## src/rtl/mux4_scan_pkg.sv

```systemverilog
// Shared types and constants for the mux4 scan sequencer.
//   state_e     : FSM state encoding (IDLE, SETTLE, SAMPLE)
//   chan_t      : 2-bit mux select / channel index
//   CH_A..CH_D  : channel select codes, {S1,S0}
//   lowest_chan : lowest enabled channel of a 4-bit channel mask
package mux4_scan_pkg;

  typedef enum logic [1:0] {
    IDLE   = 2'b00,
    SETTLE = 2'b01,
    SAMPLE = 2'b10
  } state_e;

  typedef logic [1:0] chan_t;

  localparam chan_t CH_A = 2'b00;
  localparam chan_t CH_B = 2'b01;
  localparam chan_t CH_C = 2'b10;
  localparam chan_t CH_D = 2'b11;

  // Returns CH_A for an empty mask; callers never start a scan with one.
  function automatic chan_t lowest_chan(input logic [3:0] mask);
    chan_t c;
    c = CH_A;
    // Descending walk so the lowest set bit is the last one written.
    for (int i = 3; i >= 0; i--) begin
      if (mask[i]) begin
        c = chan_t'(i);
      end
    end
    return c;
  endfunction

endpackage

```

## src/rtl/mux4_scan_ctrl_if.sv

```systemverilog
// Bundle of the sequencer's control, data and status signals.
//   start, stop, continuous, chan_mask, dwell : scan control from the host
//   mux_out                                   : output of the downstream 4:1 mux
//   S0, S1                                    : mux select to the downstream mux
//   sample, sample_valid, busy                : frame result and status
// master: host/mux side.  slave: the sequencer.
interface mux4_scan_ctrl_if #(
  parameter int unsigned DWELL_W = 4
);

  logic               start;
  logic               stop;
  logic               continuous;
  logic [3:0]         chan_mask;
  logic [DWELL_W-1:0] dwell;
  logic               mux_out;
  logic               S0;
  logic               S1;
  logic [3:0]         sample;
  logic               sample_valid;
  logic               busy;

  modport master (
    output start, stop, continuous, chan_mask, dwell, mux_out,
    input  S0, S1, sample, sample_valid, busy
  );

  modport slave (
    input  start, stop, continuous, chan_mask, dwell, mux_out,
    output S0, S1, sample, sample_valid, busy
  );

endinterface

```

## src/rtl/mux4_scan_next_chan.sv

```systemverilog
// Combinational channel walker for the scan sequencer.
//   mask       : latched channel-enable mask (bit0=A .. bit3=D)
//   cur        : channel currently being scanned
//   next_chan  : next enabled channel above cur (no wrap; holds cur when none)
//   last       : no enabled channel above cur
//   first_chan : lowest enabled channel of mask
module mux4_scan_next_chan
  import mux4_scan_pkg::*;
(
  input  logic [3:0] mask,
  input  chan_t      cur,
  output chan_t      next_chan,
  output logic       last,
  output chan_t      first_chan
);

  always_comb begin
    next_chan = cur;
    last      = 1'b1;
    // Descending walk: the closest enabled channel above cur is written last.
    for (int i = 3; i >= 0; i--) begin
      if (mask[i] && (i > int'(cur))) begin
        next_chan = chan_t'(i);
        last      = 1'b0;
      end
    end
  end

  assign first_chan = lowest_chan(mask);

endmodule

```

## src/rtl/mux4_scan_ctrl.sv

```systemverilog
// Scan sequencer for a 4:1 mux built from 2:1 muxes. Steps the mux select through the
// enabled channels, lets each settle for dwell cycles, samples mux_out for one cycle,
// and publishes each completed 4-bit frame with a one-cycle valid strobe.
//   clk : system clock, rising edge
//   rst : asynchronous active-high reset
//   bus : slave side of mux4_scan_ctrl_if (control in, mux_out in, select/frame/status out)
module mux4_scan_ctrl
  import mux4_scan_pkg::*;
#(
  parameter int unsigned DWELL_W = 4
) (
  input logic             clk,
  input logic             rst,
  mux4_scan_ctrl_if.slave bus
);

  state_e             state_q, state_d;
  chan_t              chan_q, chan_d;
  logic [DWELL_W-1:0] cnt_q, cnt_d;
  logic [DWELL_W-1:0] dwell_q, dwell_d;
  logic [3:0]         mask_q, mask_d;
  logic               cont_q, cont_d;
  logic [3:0]         shadow_q, shadow_d;
  logic [3:0]         sample_q, sample_d;
  logic               valid_q, valid_d;

  chan_t              next_chan;
  chan_t              first_chan;
  logic               last_chan;
  logic [3:0]         frame;

  mux4_scan_next_chan u_next_chan (
    .mask       (mask_q),
    .cur        (chan_q),
    .next_chan  (next_chan),
    .last       (last_chan),
    .first_chan (first_chan)
  );

  always_comb begin
    state_d  = state_q;
    chan_d   = chan_q;
    cnt_d    = cnt_q;
    dwell_d  = dwell_q;
    mask_d   = mask_q;
    cont_d   = cont_q;
    shadow_d = shadow_q;
    sample_d = sample_q;
    valid_d  = 1'b0;
    frame    = shadow_q;

    unique case (state_q)
      IDLE: begin
        chan_d = CH_A;
        // stop beats start; an empty mask never leaves IDLE.
        if (bus.start && !bus.stop && (bus.chan_mask != 4'b0000)) begin
          state_d  = SETTLE;
          mask_d   = bus.chan_mask;
          dwell_d  = (bus.dwell == '0) ? DWELL_W'(1) : bus.dwell;
          cont_d   = bus.continuous;
          shadow_d = 4'b0000;
          chan_d   = lowest_chan(bus.chan_mask);
          cnt_d    = '0;
        end
      end

      SETTLE: begin
        if (bus.stop) begin
          state_d = IDLE;
          chan_d  = CH_A;
        end else if (cnt_q == dwell_q - DWELL_W'(1)) begin
          state_d = SAMPLE;
        end else begin
          cnt_d = cnt_q + DWELL_W'(1);
        end
      end

      SAMPLE: begin
        if (bus.stop) begin
          // Aborted frame: nothing captured, published sample left alone.
          state_d = IDLE;
          chan_d  = CH_A;
        end else begin
          frame         = shadow_q;
          frame[chan_q] = bus.mux_out;
          shadow_d      = frame;
          cnt_d         = '0;
          if (!last_chan) begin
            chan_d  = next_chan;
            state_d = SETTLE;
          end else begin
            sample_d = frame;
            valid_d  = 1'b1;
            if (cont_q) begin
              // Back-to-back frames with no idle gap.
              shadow_d = 4'b0000;
              chan_d   = first_chan;
              state_d  = SETTLE;
            end else begin
              chan_d  = CH_A;
              state_d = IDLE;
            end
          end
        end
      end

      default: begin
        state_d = IDLE;
        chan_d  = CH_A;
      end
    endcase
  end

  always_ff @(posedge clk or posedge rst) begin
    if (rst) begin
      state_q  <= IDLE;
      chan_q   <= CH_A;
      cnt_q    <= '0;
      dwell_q  <= DWELL_W'(1);
      mask_q   <= 4'b0000;
      cont_q   <= 1'b0;
      shadow_q <= 4'b0000;
      sample_q <= 4'b0000;
      valid_q  <= 1'b0;
    end else begin
      state_q  <= state_d;
      chan_q   <= chan_d;
      cnt_q    <= cnt_d;
      dwell_q  <= dwell_d;
      mask_q   <= mask_d;
      cont_q   <= cont_d;
      shadow_q <= shadow_d;
      sample_q <= sample_d;
      valid_q  <= valid_d;
    end
  end

  // chan_q is forced to CH_A whenever the FSM is IDLE, so select reads 00 there.
  assign bus.S1           = chan_q[1];
  assign bus.S0           = chan_q[0];
  assign bus.busy         = (state_q != IDLE);
  assign bus.sample       = sample_q;
  assign bus.sample_valid = valid_q;

endmodule

```

## src/flat_wrapper.sv

```systemverilog
// flat-port wrapper written by rule: the top's interface ports become plain ports
module mux4_scan_ctrl_flat import mux4_scan_pkg::*;
#(
  parameter int unsigned DWELL_W = 4
)
  (clk, rst, bus_start, bus_stop, bus_continuous, bus_chan_mask, bus_dwell, bus_mux_out, bus_S0, bus_S1, bus_sample, bus_sample_valid, bus_busy);
  mux4_scan_ctrl_if #(.DWELL_W(DWELL_W)) bus_i ();
  input logic clk;
  input logic rst;
  input wire logic [$bits(bus_i.start)-1:0] bus_start;
  input wire logic [$bits(bus_i.stop)-1:0] bus_stop;
  input wire logic [$bits(bus_i.continuous)-1:0] bus_continuous;
  input wire logic [$bits(bus_i.chan_mask)-1:0] bus_chan_mask;
  input wire logic [$bits(bus_i.dwell)-1:0] bus_dwell;
  input wire logic [$bits(bus_i.mux_out)-1:0] bus_mux_out;
  output wire logic [$bits(bus_i.S0)-1:0] bus_S0;
  output wire logic [$bits(bus_i.S1)-1:0] bus_S1;
  output wire logic [$bits(bus_i.sample)-1:0] bus_sample;
  output wire logic [$bits(bus_i.sample_valid)-1:0] bus_sample_valid;
  output wire logic [$bits(bus_i.busy)-1:0] bus_busy;
  assign bus_i.start = bus_start;
  assign bus_i.stop = bus_stop;
  assign bus_i.continuous = bus_continuous;
  assign bus_i.chan_mask = bus_chan_mask;
  assign bus_i.dwell = bus_dwell;
  assign bus_i.mux_out = bus_mux_out;
  assign bus_S0 = bus_i.S0;
  assign bus_S1 = bus_i.S1;
  assign bus_sample = bus_i.sample;
  assign bus_sample_valid = bus_i.sample_valid;
  assign bus_busy = bus_i.busy;
  mux4_scan_ctrl #(.DWELL_W(DWELL_W)) u_core (.clk(clk), .rst(rst), .bus(bus_i));
endmodule
```

## config.mk

```make
export PLATFORM = asap7
export DESIGN_NAME = mux4_scan_ctrl_flat
export DESIGN_NICKNAME = d
export VERILOG_FILES = /design/src/rtl/mux4_scan_pkg.sv /design/src/rtl/mux4_scan_ctrl_if.sv /design/src/rtl/mux4_scan_next_chan.sv /design/src/rtl/mux4_scan_ctrl.sv /design/src/flat_wrapper.sv
export SDC_FILE = /design/constraint.sdc
export NUM_CORES = 1
export LEC_CHECK = 0
export ABC_CLOCK_PERIOD_IN_PS = 520
export BUFFER_PORTS_ARGS = -buffer_cell BUFx4_ASAP7_75t_R
export CAP_MARGIN = 20
export CORE_MARGIN = 1.5
export CORE_UTILIZATION = 62
export CORNER = TC
export CTS_CLUSTER_SIZE = 10
export DETAILED_ROUTE_END_ITERATION = 7
export GPL_TIMING_DRIVEN = 0
export HOLD_SLACK_MARGIN = 2.0
export PLACE_DENSITY = 0.95
export SYNTH_ARGS = -nofsm -noshare
export SYNTH_HDL_FRONTEND = slang
export SYNTH_SLANG_ARGS = --single-unit
```

## constraint.sdc

```tcl
# times in ps, capacitances in fF
create_clock -name clk -period 520 [get_ports clk]
set_clock_uncertainty 10 [all_clocks]
set_input_delay 52 -clock clk [delete_from_list [all_inputs] [get_ports clk]]
set_output_delay 52 -clock clk [all_outputs]
set_load 10 [all_outputs]
```

# After elaboration in Yosys (flattened, before gate mapping)

Index checks and enable logic that the tools add are counted.

Register bits after elaboration: 26
Bits of input ports: 14
Output and inout bits: 8

Add/subtract/negate cells: 2
Order comparisons: 5
Equal/unequal tests: 10
Mux-type cells: 43
Bitwise gates (word level): 1
Reductions and logical operators: 19

Operator list:

| kind                                                  | number |
|---|---|
| 2-to-1 mux 2 bit                                      | 21 |
| 2-to-1 mux 4 bit                                      | 8 |
| one-hot mux 2 bit (3 select lines)                    | 2 |
| one-hot mux 4 bit (3 select lines)                    | 1 |
| 2-to-1 mux 1 bit                                      | 8 |
| inequality test 2 bit, second input constant          | 4 |
| one-hot mux 4 bit (2 select lines)                    | 1 |
| logical AND 1 bit                                     | 6 |
| inequality test 6 x 5 -> 1 bit, second input constant | 1 |
| AND reduction 2 bit                                   | 3 |
| AND reduction 3 bit                                   | 2 |
| AND reduction 5 bit                                   | 1 |
| adder 4 x 1 -> 4 bit, second input constant           | 1 |
| bitwise mux 4 bit                                     | 1 |
| == test 4 bit                                         | 1 |
| > comparator 2 bit, first input constant              | 2 |
| zero test 4 bit                                       | 1 |
| nonzero test 2 bit                                    | 2 |
| nonzero test 4 bit                                    | 1 |
| subtractor 4 x 1 -> 4 bit, second input constant      | 1 |
| < comparator 2 x 3 -> 1 bit, second input constant    | 1 |
| inequality test 3 x 2 -> 1 bit, second input constant | 1 |
| nonzero test 3 bit                                    | 1 |
| demux 1 bit (select 2 bit)                            | 1 |
| other kinds (8)                                       | 8 |

# Longest topological paths before layout

Gate-level depths: netlist of run 1.

Depth in word-level cells: 9
Gate-level depth with buffers: 6
Mapped depth without buffers: 5

# Modules after synthesis

Synthesis of run 1 repeated with hierarchy kept, for this count alone.

Cells, all modules: 183
Area, all modules: 23.780 um^2

By module, submodules not included:

| module              | instances | cells each | area an instance (um^2) | sequential area each (um^2) |
|---|---|---|---|---|
| mux4_scan_ctrl      | 1         | 169        | 22.439                  | 9.856 |
| mux4_scan_next_chan | 1         | 14         | 1.341                   | 0.000 |

# Least setup slack after synthesis of run 1

No wires, ideal clock.

Kind: register to register
Start: reg u_core.chan_q[1]
End: reg u_core.shadow_q[3]
Data arrival time: 230.2 ps
Setup slack: 260.8 ps
Cell stages (with the launch flop): 6
Period minus slack after synthesis: 259.2 ps
Cells stage by stage: DFFASRHQNx1 -> BUFx3 -> INVx1 -> AND3x1 -> OA211x2 -> AO21x1

Cells in the longest elaborated chain, start to end: 9
Elaborated cells between the ends (all ways): 19
Classes of those cells: order compare: 5; mux: 10; reduce/logical: 4

RTL lines:

| element                                                                                                         | RTL line              | text |
|---|---|---|
| start, declared                                                                                                 | mux4_scan_ctrl.sv:18  | `chan_t chan_q, chan_d;` |
| start signal, assigned                                                                                          | mux4_scan_ctrl.sv:127 | `chan_q <= chan_d;` |
| < comparator 2 x 3 -> 1 bit (implied by the code) or greater-or-equal comparator 2 x 1 -> 1 bit (tied branches) | mux4_scan_ctrl.sv:85  | `frame[chan_q] = bus.mux_out;` |
| logical AND 1 bit (implied by the code)                                                                         | mux4_scan_ctrl.sv:85  |  |
| 2-to-1 mux 1 bit (implied by the code)                                                                          | mux4_scan_ctrl.sv:85  |  |
| demux 1 bit (select 2 bit)                                                                                      | mux4_scan_ctrl.sv:85  |  |
| bitwise mux 4 bit                                                                                               | mux4_scan_ctrl.sv:85  |  |
| 2-to-1 mux 4 bit                                                                                                | mux4_scan_ctrl.sv:94  | `if (cont_q) begin` |
| 2-to-1 mux 4 bit *                                                                                              | mux4_scan_ctrl.sv:88  | `if (!last_chan) begin` |
| 2-to-1 mux 4 bit *                                                                                              | mux4_scan_ctrl.sv:79  | `if (bus.stop) begin` |
| one-hot mux 4 bit (2 select lines) *                                                                            | mux4_scan_ctrl.sv:52  | `unique case (state_q)` |
| end signal, assigned                                                                                            | mux4_scan_ctrl.sv:132 | `shadow_q <= shadow_d;` |
| end, declared                                                                                                   | mux4_scan_ctrl.sv:23  | `logic [3:0] shadow_q, shadow_d;` |

Every way passes the cells marked *; elsewhere a longest branch is shown, timed or not. The select of a mux whose other input is x is not followed.
A chain may end at the register's enable or synchronous reset.

# Final worst setup path of run 1

Start: reg u_core.chan_q[1]
End: out bus_S1

RTL lines:

| element       | RTL line           | text |
|---|---|---|
| end, declared | flat_wrapper.sv:17 | `output wire logic [$bits(bus_i.S1)-1:0] bus_S1;` |

No word-level cell between the ends.

==> results of run 1 <==
==> area by class of cell <==
cell class	count	share of cell area [%]
multi-input combinational	105	40.5
sequential	26	34.7
timing repair buffer	21	7.55
inverter	29	4.88
tap	44	4.52
tie	26	4.01
buffer	6	2.98
clock buffer	3	0.771
==> through the flow <==
stage / hold slack [ps] / area [sq um] / cells / setup slack, ps
final: 13.8 / 28.4 / 260 / 234
after global routing: 8.73 / 28.4 / 260 / 225
after CTS: 12.5 / 28.4 / 260 / 235
after detailed placement: 60.4 / 28.2 / 257 / 256
after global placement: 60.3 / 28.2 / 257 / 259
after floorplan: 52.7 / 24.7 / 192 / 261
==> logic make-up after synthesis <==
kind of cell	Yosys count	synth area share [%]
xor+xnor	5	3.58
other cells	1	0.185
compound gates	51	25.2
flops	26	41.7
buf+inv	35	9.44
simple gates	49	19.9
==> worst max path at each step <==
stage,start,endpoint,slack (ps),depth (start not counted)
after floorplan,u_core.chan_q[1],u_core.shadow_q[3],261,5
after global placement,bus_chan_mask[1],u_core.chan_q[0],259,7
after CTS,u_core.chan_q[1],bus_S1,235,3
after global routing,u_core.chan_q[1],bus_S1,225,3
final,u_core.chan_q[1],bus_S1,234,3
after detailed placement,bus_chan_mask[1],u_core.chan_q[0],256,7
==> cells in the final DEF, fill, tap and decap left out, types with 2 or more instances in the layout <==
cell / n
OAI21x1: 2
OA22x2: 2
AO32x1: 2
OA211x2: 7
OA21x2: 18
NAND2x1: 10
AO21x1: 9
BUFx2: 3
INVx3: 2
BUFx3: 3
XNOR2x2: 2
AO211x2: 2
BUFx4: 21
AO221x2: 2
AO221x1: 2
AND3x1: 13
OR3x1: 9
AND2x2: 8
DFFASRHQNx1: 26
TIEHIx1: 26
XNOR2x1: 2
INVx1: 25
==> per-layer routing <==
layer	routed length [um]	share of wire (%)
M7	0	0
M6	0	0
M5	10	2.5
M4	37	9.3
M3	208	52
M2	141	35
==> flip-flops by register name, summed over array words and instances (netlist names) <==
| register | flops |
|---|---|
| u_core.bus.sample | 4 |
| u_core.bus.sample_valid | 1 |
| u_core.chan_q | 2 |
| u_core.cnt_q | 4 |
| u_core.cont_q | 1 |
| u_core.dwell_q | 4 |
| u_core.mask_q | 4 |
| u_core.shadow_q | 4 |
| u_core.state_q | 2 |
==> power by group <==
group          switching, mW  internal (mW)
registers             0.0135         0.0588
logic                 0.0373         0.0374
clock network         0.0169        0.00607
==> worst max-delay path, stage by stage (launching register included) <==
cell         delay [ps]
DFFASRHQNx1          73
BUFx3                33
INVx1                23
BUFx4                41
==> results.toml, run 1 <==
[finish]
multi_input_area_sq_um = 11.5
syn2layout_area_growth_pct = 20.1
regArea_sq_um = 9.86
final_layout_size_suffix_gt1_share_pct = 37.5
fin_util_pct = 77.6
n_fill_cell = 199
nets = 232
diodes = 0

[route]
vias_per_cell = 6.40
drtIter0Drc = 48
wl_per_cell_um = 1.53
drc = 0
drt_wl_total_um = 399
detail_route.first_pass.iterations = 4
drtAntennaViolNets = 0
num_vias = 1665

[synth]
yosysWarnings = 1
synth_cell_types = 40
synth_commonest_cells = "DFFASRHQNx1 (26), INVx1 (25), OA21x2 (18)"
synth_seq_cells = 26
async_reset_ff_share_pct = 100
ys.flop_type = "DFFASRHQNx1"
synth.area.top_cells = "DFFASRHQNx1 (42%), OA21x2 (7.8%), AND3x1 (4.8%)"
synth_top_area_cell = "DFFASRHQNx1"
synth_top_area_share_pct = 41.7
avgSynthCellArea_sq_um = 0.142
synth_cells = 167
syn_area_sq_um = 23.6
yosysSeqAreaShare_pct = 41.7
yosysMostFrequentCell = "DFFASRHQNx1"

[sta]
relSlewSlack_pct = 31.0
final.period_utilization_pct = 55.0
max_freq_mhz = 3500
worstMarginPinSlew_ps = 221
setup_viol = 0
final_hold_viol_count = 0
period_minus_slack_ps = 286
tns_ps = 0
rsz0062_at_grt = "false"
drv_slew = 0

[cts]
cts.htree.levels = 1
clock_sinks = 26
cts_tree = "done"
cts_made_buffers = 3
postCtsSetupBuffers = 0
cts-root-buf = "BUFx2"
cts_resized = 0
cts_hold_buf = 0
cts_buffer_depth = 2
clk_pin_slew_worst_paths_ps = 43
clock_latency_ps = 51

[worst_setup_path]
ff2ff_setup_slack_ps = 256
reg2regPathDepth = 5
reg2reg_to = "u_core.cnt_q[2]"
worstSetupStartpointType = "flip-flop"
end_kind = "primary output"
criticalPathCategory = "flip-flop to primary output"
critPathMaxFanout = 10
worstPathRequired_ps = 458
regToRegStartpoint = "u_core.cnt_q[1]"
arrival_ps = 224

[grt]
m3_usage_pct = 12.3
track_usage_pct = 6.01
top_usage_layer = "M3"
grt_pass1_vias = 1546
grt_pass1_wl_um = 677
use_m2_pct = 12.3
use_m4_pct = 2.19
grt_max_degree = 27
globalRouteOverflowTotal = 0

[floorplanning]
row_count = 22
die-area_sq_um = 84.2
dieHeight_um = 9.17
coreArea_sq_um = 36.6
initial_utilization_pct = 64.6
fp.dieW_um = 9.17
pin_count = 22

[placement]
place.gp.congestion = 0.506
place_hpwl_um = 328
port_buffers = 21

[run]
maxCapViolations = 0

[pwr]
power.total_mw = 0.170
p_per_area_mw_per_mm2 = 5990
p_leak_nw = 21.7
ir_worst_vdd_v = 0.00244

[worst_hold_path]
min_from = "bus_continuous"
whs_path_depth = 2
min_to = "u_core.cont_q"
hold_path_class = "primary input to flip-flop"

[status]
status = "completed"
Power figures use the tool's default switching activity.
==> run 2: changes to the inputs <==
--- a/config.mk
+++ b/config.mk
@@ -5,17 +5,17 @@
 export SDC_FILE = /design/constraint.sdc
 export NUM_CORES = 1
 export LEC_CHECK = 0
-export ABC_CLOCK_PERIOD_IN_PS = 520
+export ABC_CLOCK_PERIOD_IN_PS = 240
 export BUFFER_PORTS_ARGS = -buffer_cell BUFx4_ASAP7_75t_R
 export CAP_MARGIN = 20
 export CORE_MARGIN = 1.5
-export CORE_UTILIZATION = 62
+export CORE_UTILIZATION = 52
 export CORNER = TC
 export CTS_CLUSTER_SIZE = 10
 export DETAILED_ROUTE_END_ITERATION = 7
 export GPL_TIMING_DRIVEN = 0
 export HOLD_SLACK_MARGIN = 2.0
-export PLACE_DENSITY = 0.95
+export PLACE_DENSITY = 0.87
 export SYNTH_ARGS = -nofsm -noshare
 export SYNTH_HDL_FRONTEND = slang
 export SYNTH_SLANG_ARGS = --single-unit
==> constraint.sdc (replaced) <==
# times in ps, capacitances in fF
create_clock -name clk -period 240 [get_ports clk]
set_clock_uncertainty 10 [all_clocks]
set_input_delay 24 -clock clk [delete_from_list [all_inputs] [get_ports clk]]
set_output_delay 24 -clock clk [all_outputs]
set_load 10 [all_outputs]
==> run 2 against run 1 <==
Effect of this change: the run now ends with setup timing unresolved; highest routed layer unchanged; wire length increased by 4.3%; first-iteration DRC count increased by 21%; worst hold slack got worse by 10 ps; design area increased by 5.7%; clock-buffer cell count unchanged.
==> results.toml, run 2 (synthesized netlist as in run 1, its figures left out) <==
[sta]
relSlewSlack_pct = 30.8
drv_slew = 0
period_minus_slack_ps = 252
final_hold_viol_count = 0
setup_viol = 9
worstMarginPinSlew_ps = 222
worst_slack_ps = -12.4
rsz0062_at_grt = "true"
max_freq_mhz = 3960
final.period_utilization_pct = 105
hold_ws_ps = 3.78

[worst_setup_path]
criticalPathCategory = "flip-flop to flip-flop"
ff2ff_setup_slack_ps = -12
reg2regPathDepth = 5
endpoint = "u_core.cnt_q[2]"
end_kind = "flip-flop"
reg2reg_to = "u_core.cnt_q[2]"
worstPathRequired_ps = 267
arrival_ps = 279
worstSetupStartpointType = "flip-flop"
critPathMaxFanout = 4
regToRegStartpoint = "u_core.dwell_q[1]"
startpoint = "u_core.dwell_q[1]"

[route]
wl_m4_um = 34
wl_per_cell_um = 1.48
drtIter0Drc = 58
num_vias = 1673
drt_wl_total_um = 416
vias_per_cell = 5.95
m2_length_um = 165
drtAntennaViolNets = 0
detail_route.first_pass.iterations = 4
drc = 0
wl_m3_um = 210

[placement]
port_buffers = 21
place.gp.congestion = 0.488
place_hpwl_um = 312
postPlaceCellArea_sq_um = 28.3

[finish]
n_fill_cell = 227
final_layout_size_suffix_gt1_share_pct = 42.5
fin_area_sq_um = 30.0
diodes = 0
syn2layout_area_growth_pct = 26.8
nets = 249
final_cell_mix = "DFFASRHQNx1 (26), TIEHIx1 (26), INVx1 (24), BUFx4 (19), OA21x2 (18)"

[floorplanning]
initial_utilization_pct = 54.5
dieHeight_um = 9.74
die-area_sq_um = 94.9
pin_count = 22
fp.dieW_um = 9.74
coreArea_sq_um = 43.4
row_count = 24

[cts]
clock_sinks = 26
cts_tree = "done"
clk_pin_slew_worst_paths_ps = 43
cts.htree.levels = 1
clock_latency_ps = 51
cts_made_buffers = 3
cts-root-buf = "BUFx2"
cts_buffer_depth = 2

[grt]
grt_max_degree = 27
grt_pass1_vias = 1520
grt_pass1_wl_um = 680
globalRouteOverflowTotal = 0
track_usage_pct = 5.32

[run]
maxCapViolations = 0

[pwr]
ir_worst_vdd_v = 0.00289
p_leak_nw = 23.6
p_per_area_mw_per_mm2 = 12800

[status]
violations = "setup timing"
status = "complete, but fails checks"

[worst_hold_path]
hold_path_class = "primary input to flip-flop"
## run 2: layout make-up
class,instances,area [sq um],share of cell area (%)
tie cells,26,1.14,3.79
repair buffers,38,3.50,11.7
inverters,29,1.43,4.77
multi-input cells,105,11.6,38.6
flip-flops and latches,26,9.86,32.9
clock buffers,3,0.219,0.730
well taps,48,1.40,4.67
plain buffers,6,0.875,2.92
## run 2: worst min-delay path by stage
stage                     cells past startpoint                 to              from
after floorplan                               1      u_core.cont_q    bus_continuous
after global placement                        2      u_core.cont_q    bus_continuous
after detailed placement                      2      u_core.cont_q    bus_continuous
after CTS                                     4  u_core.dwell_q[0]      bus_dwell[0]
after global routing                          3   u_core.mask_q[3]  bus_chan_mask[3]
final                                         3   u_core.mask_q[3]  bus_chan_mask[3]
## run 2: per-stage QoR
| step | TNS [ps] | setup slack (ps) | power [mW] | cells | utilization, % |
|---|---|---|---|---|---|
| 2_1_floorplan | -6.35 | -5.01 | 0.296 | 192 | - |
| 3_3_place_gp | -45.7 | -13.5 | 0.318 | 261 | 65.2 |
| 3_5_place_dp | -65.3 | -18.3 | 0.320 | 261 | 65.2 |
| 4_1_cts | -30.5 | -10.6 | 0.383 | 279 | 68.7 |
| 5_1_grt | -80.8 | -18.5 | 0.398 | 281 | 69.1 |
| 6_report | -37.4 | -12.4 | 0.384 | 281 | 69.1 |
## run 2: critical path: stages (launching register included)
cell and delay (ps):
DFFASRHQNx1 81, XOR2x1 35, OR3x1 36, AOI211x1 21, AO21x2 28, AO221x1 29
## run 2: where the power goes
group	internal (mW)	switching [mW]	leakage [nW]
combinational	0.0937	0.0885	19.2
clock	0.0132	0.0365	0.205
sequential	0.127	0.0244	4.25
total	0.234	0.149	23.6
## run 2: metal layers
layer / GRT usage, % / part of all wire, %
M7: 0 / 0
M6: 0 / 0
M3: 10.7 / 50
M4: 2.18 / 8.2
M5: 0.998 / 1.2
M2: 11.8 / 40
## run 2: timing repair
item                                   CTS  global route
hold buffers                             9             2
setup buffers                            6             0
pin swaps                                5             1
gates resized for setup                  5             2
endpoints found under the hold margin    8             2
setup endpoints to repair               10            11
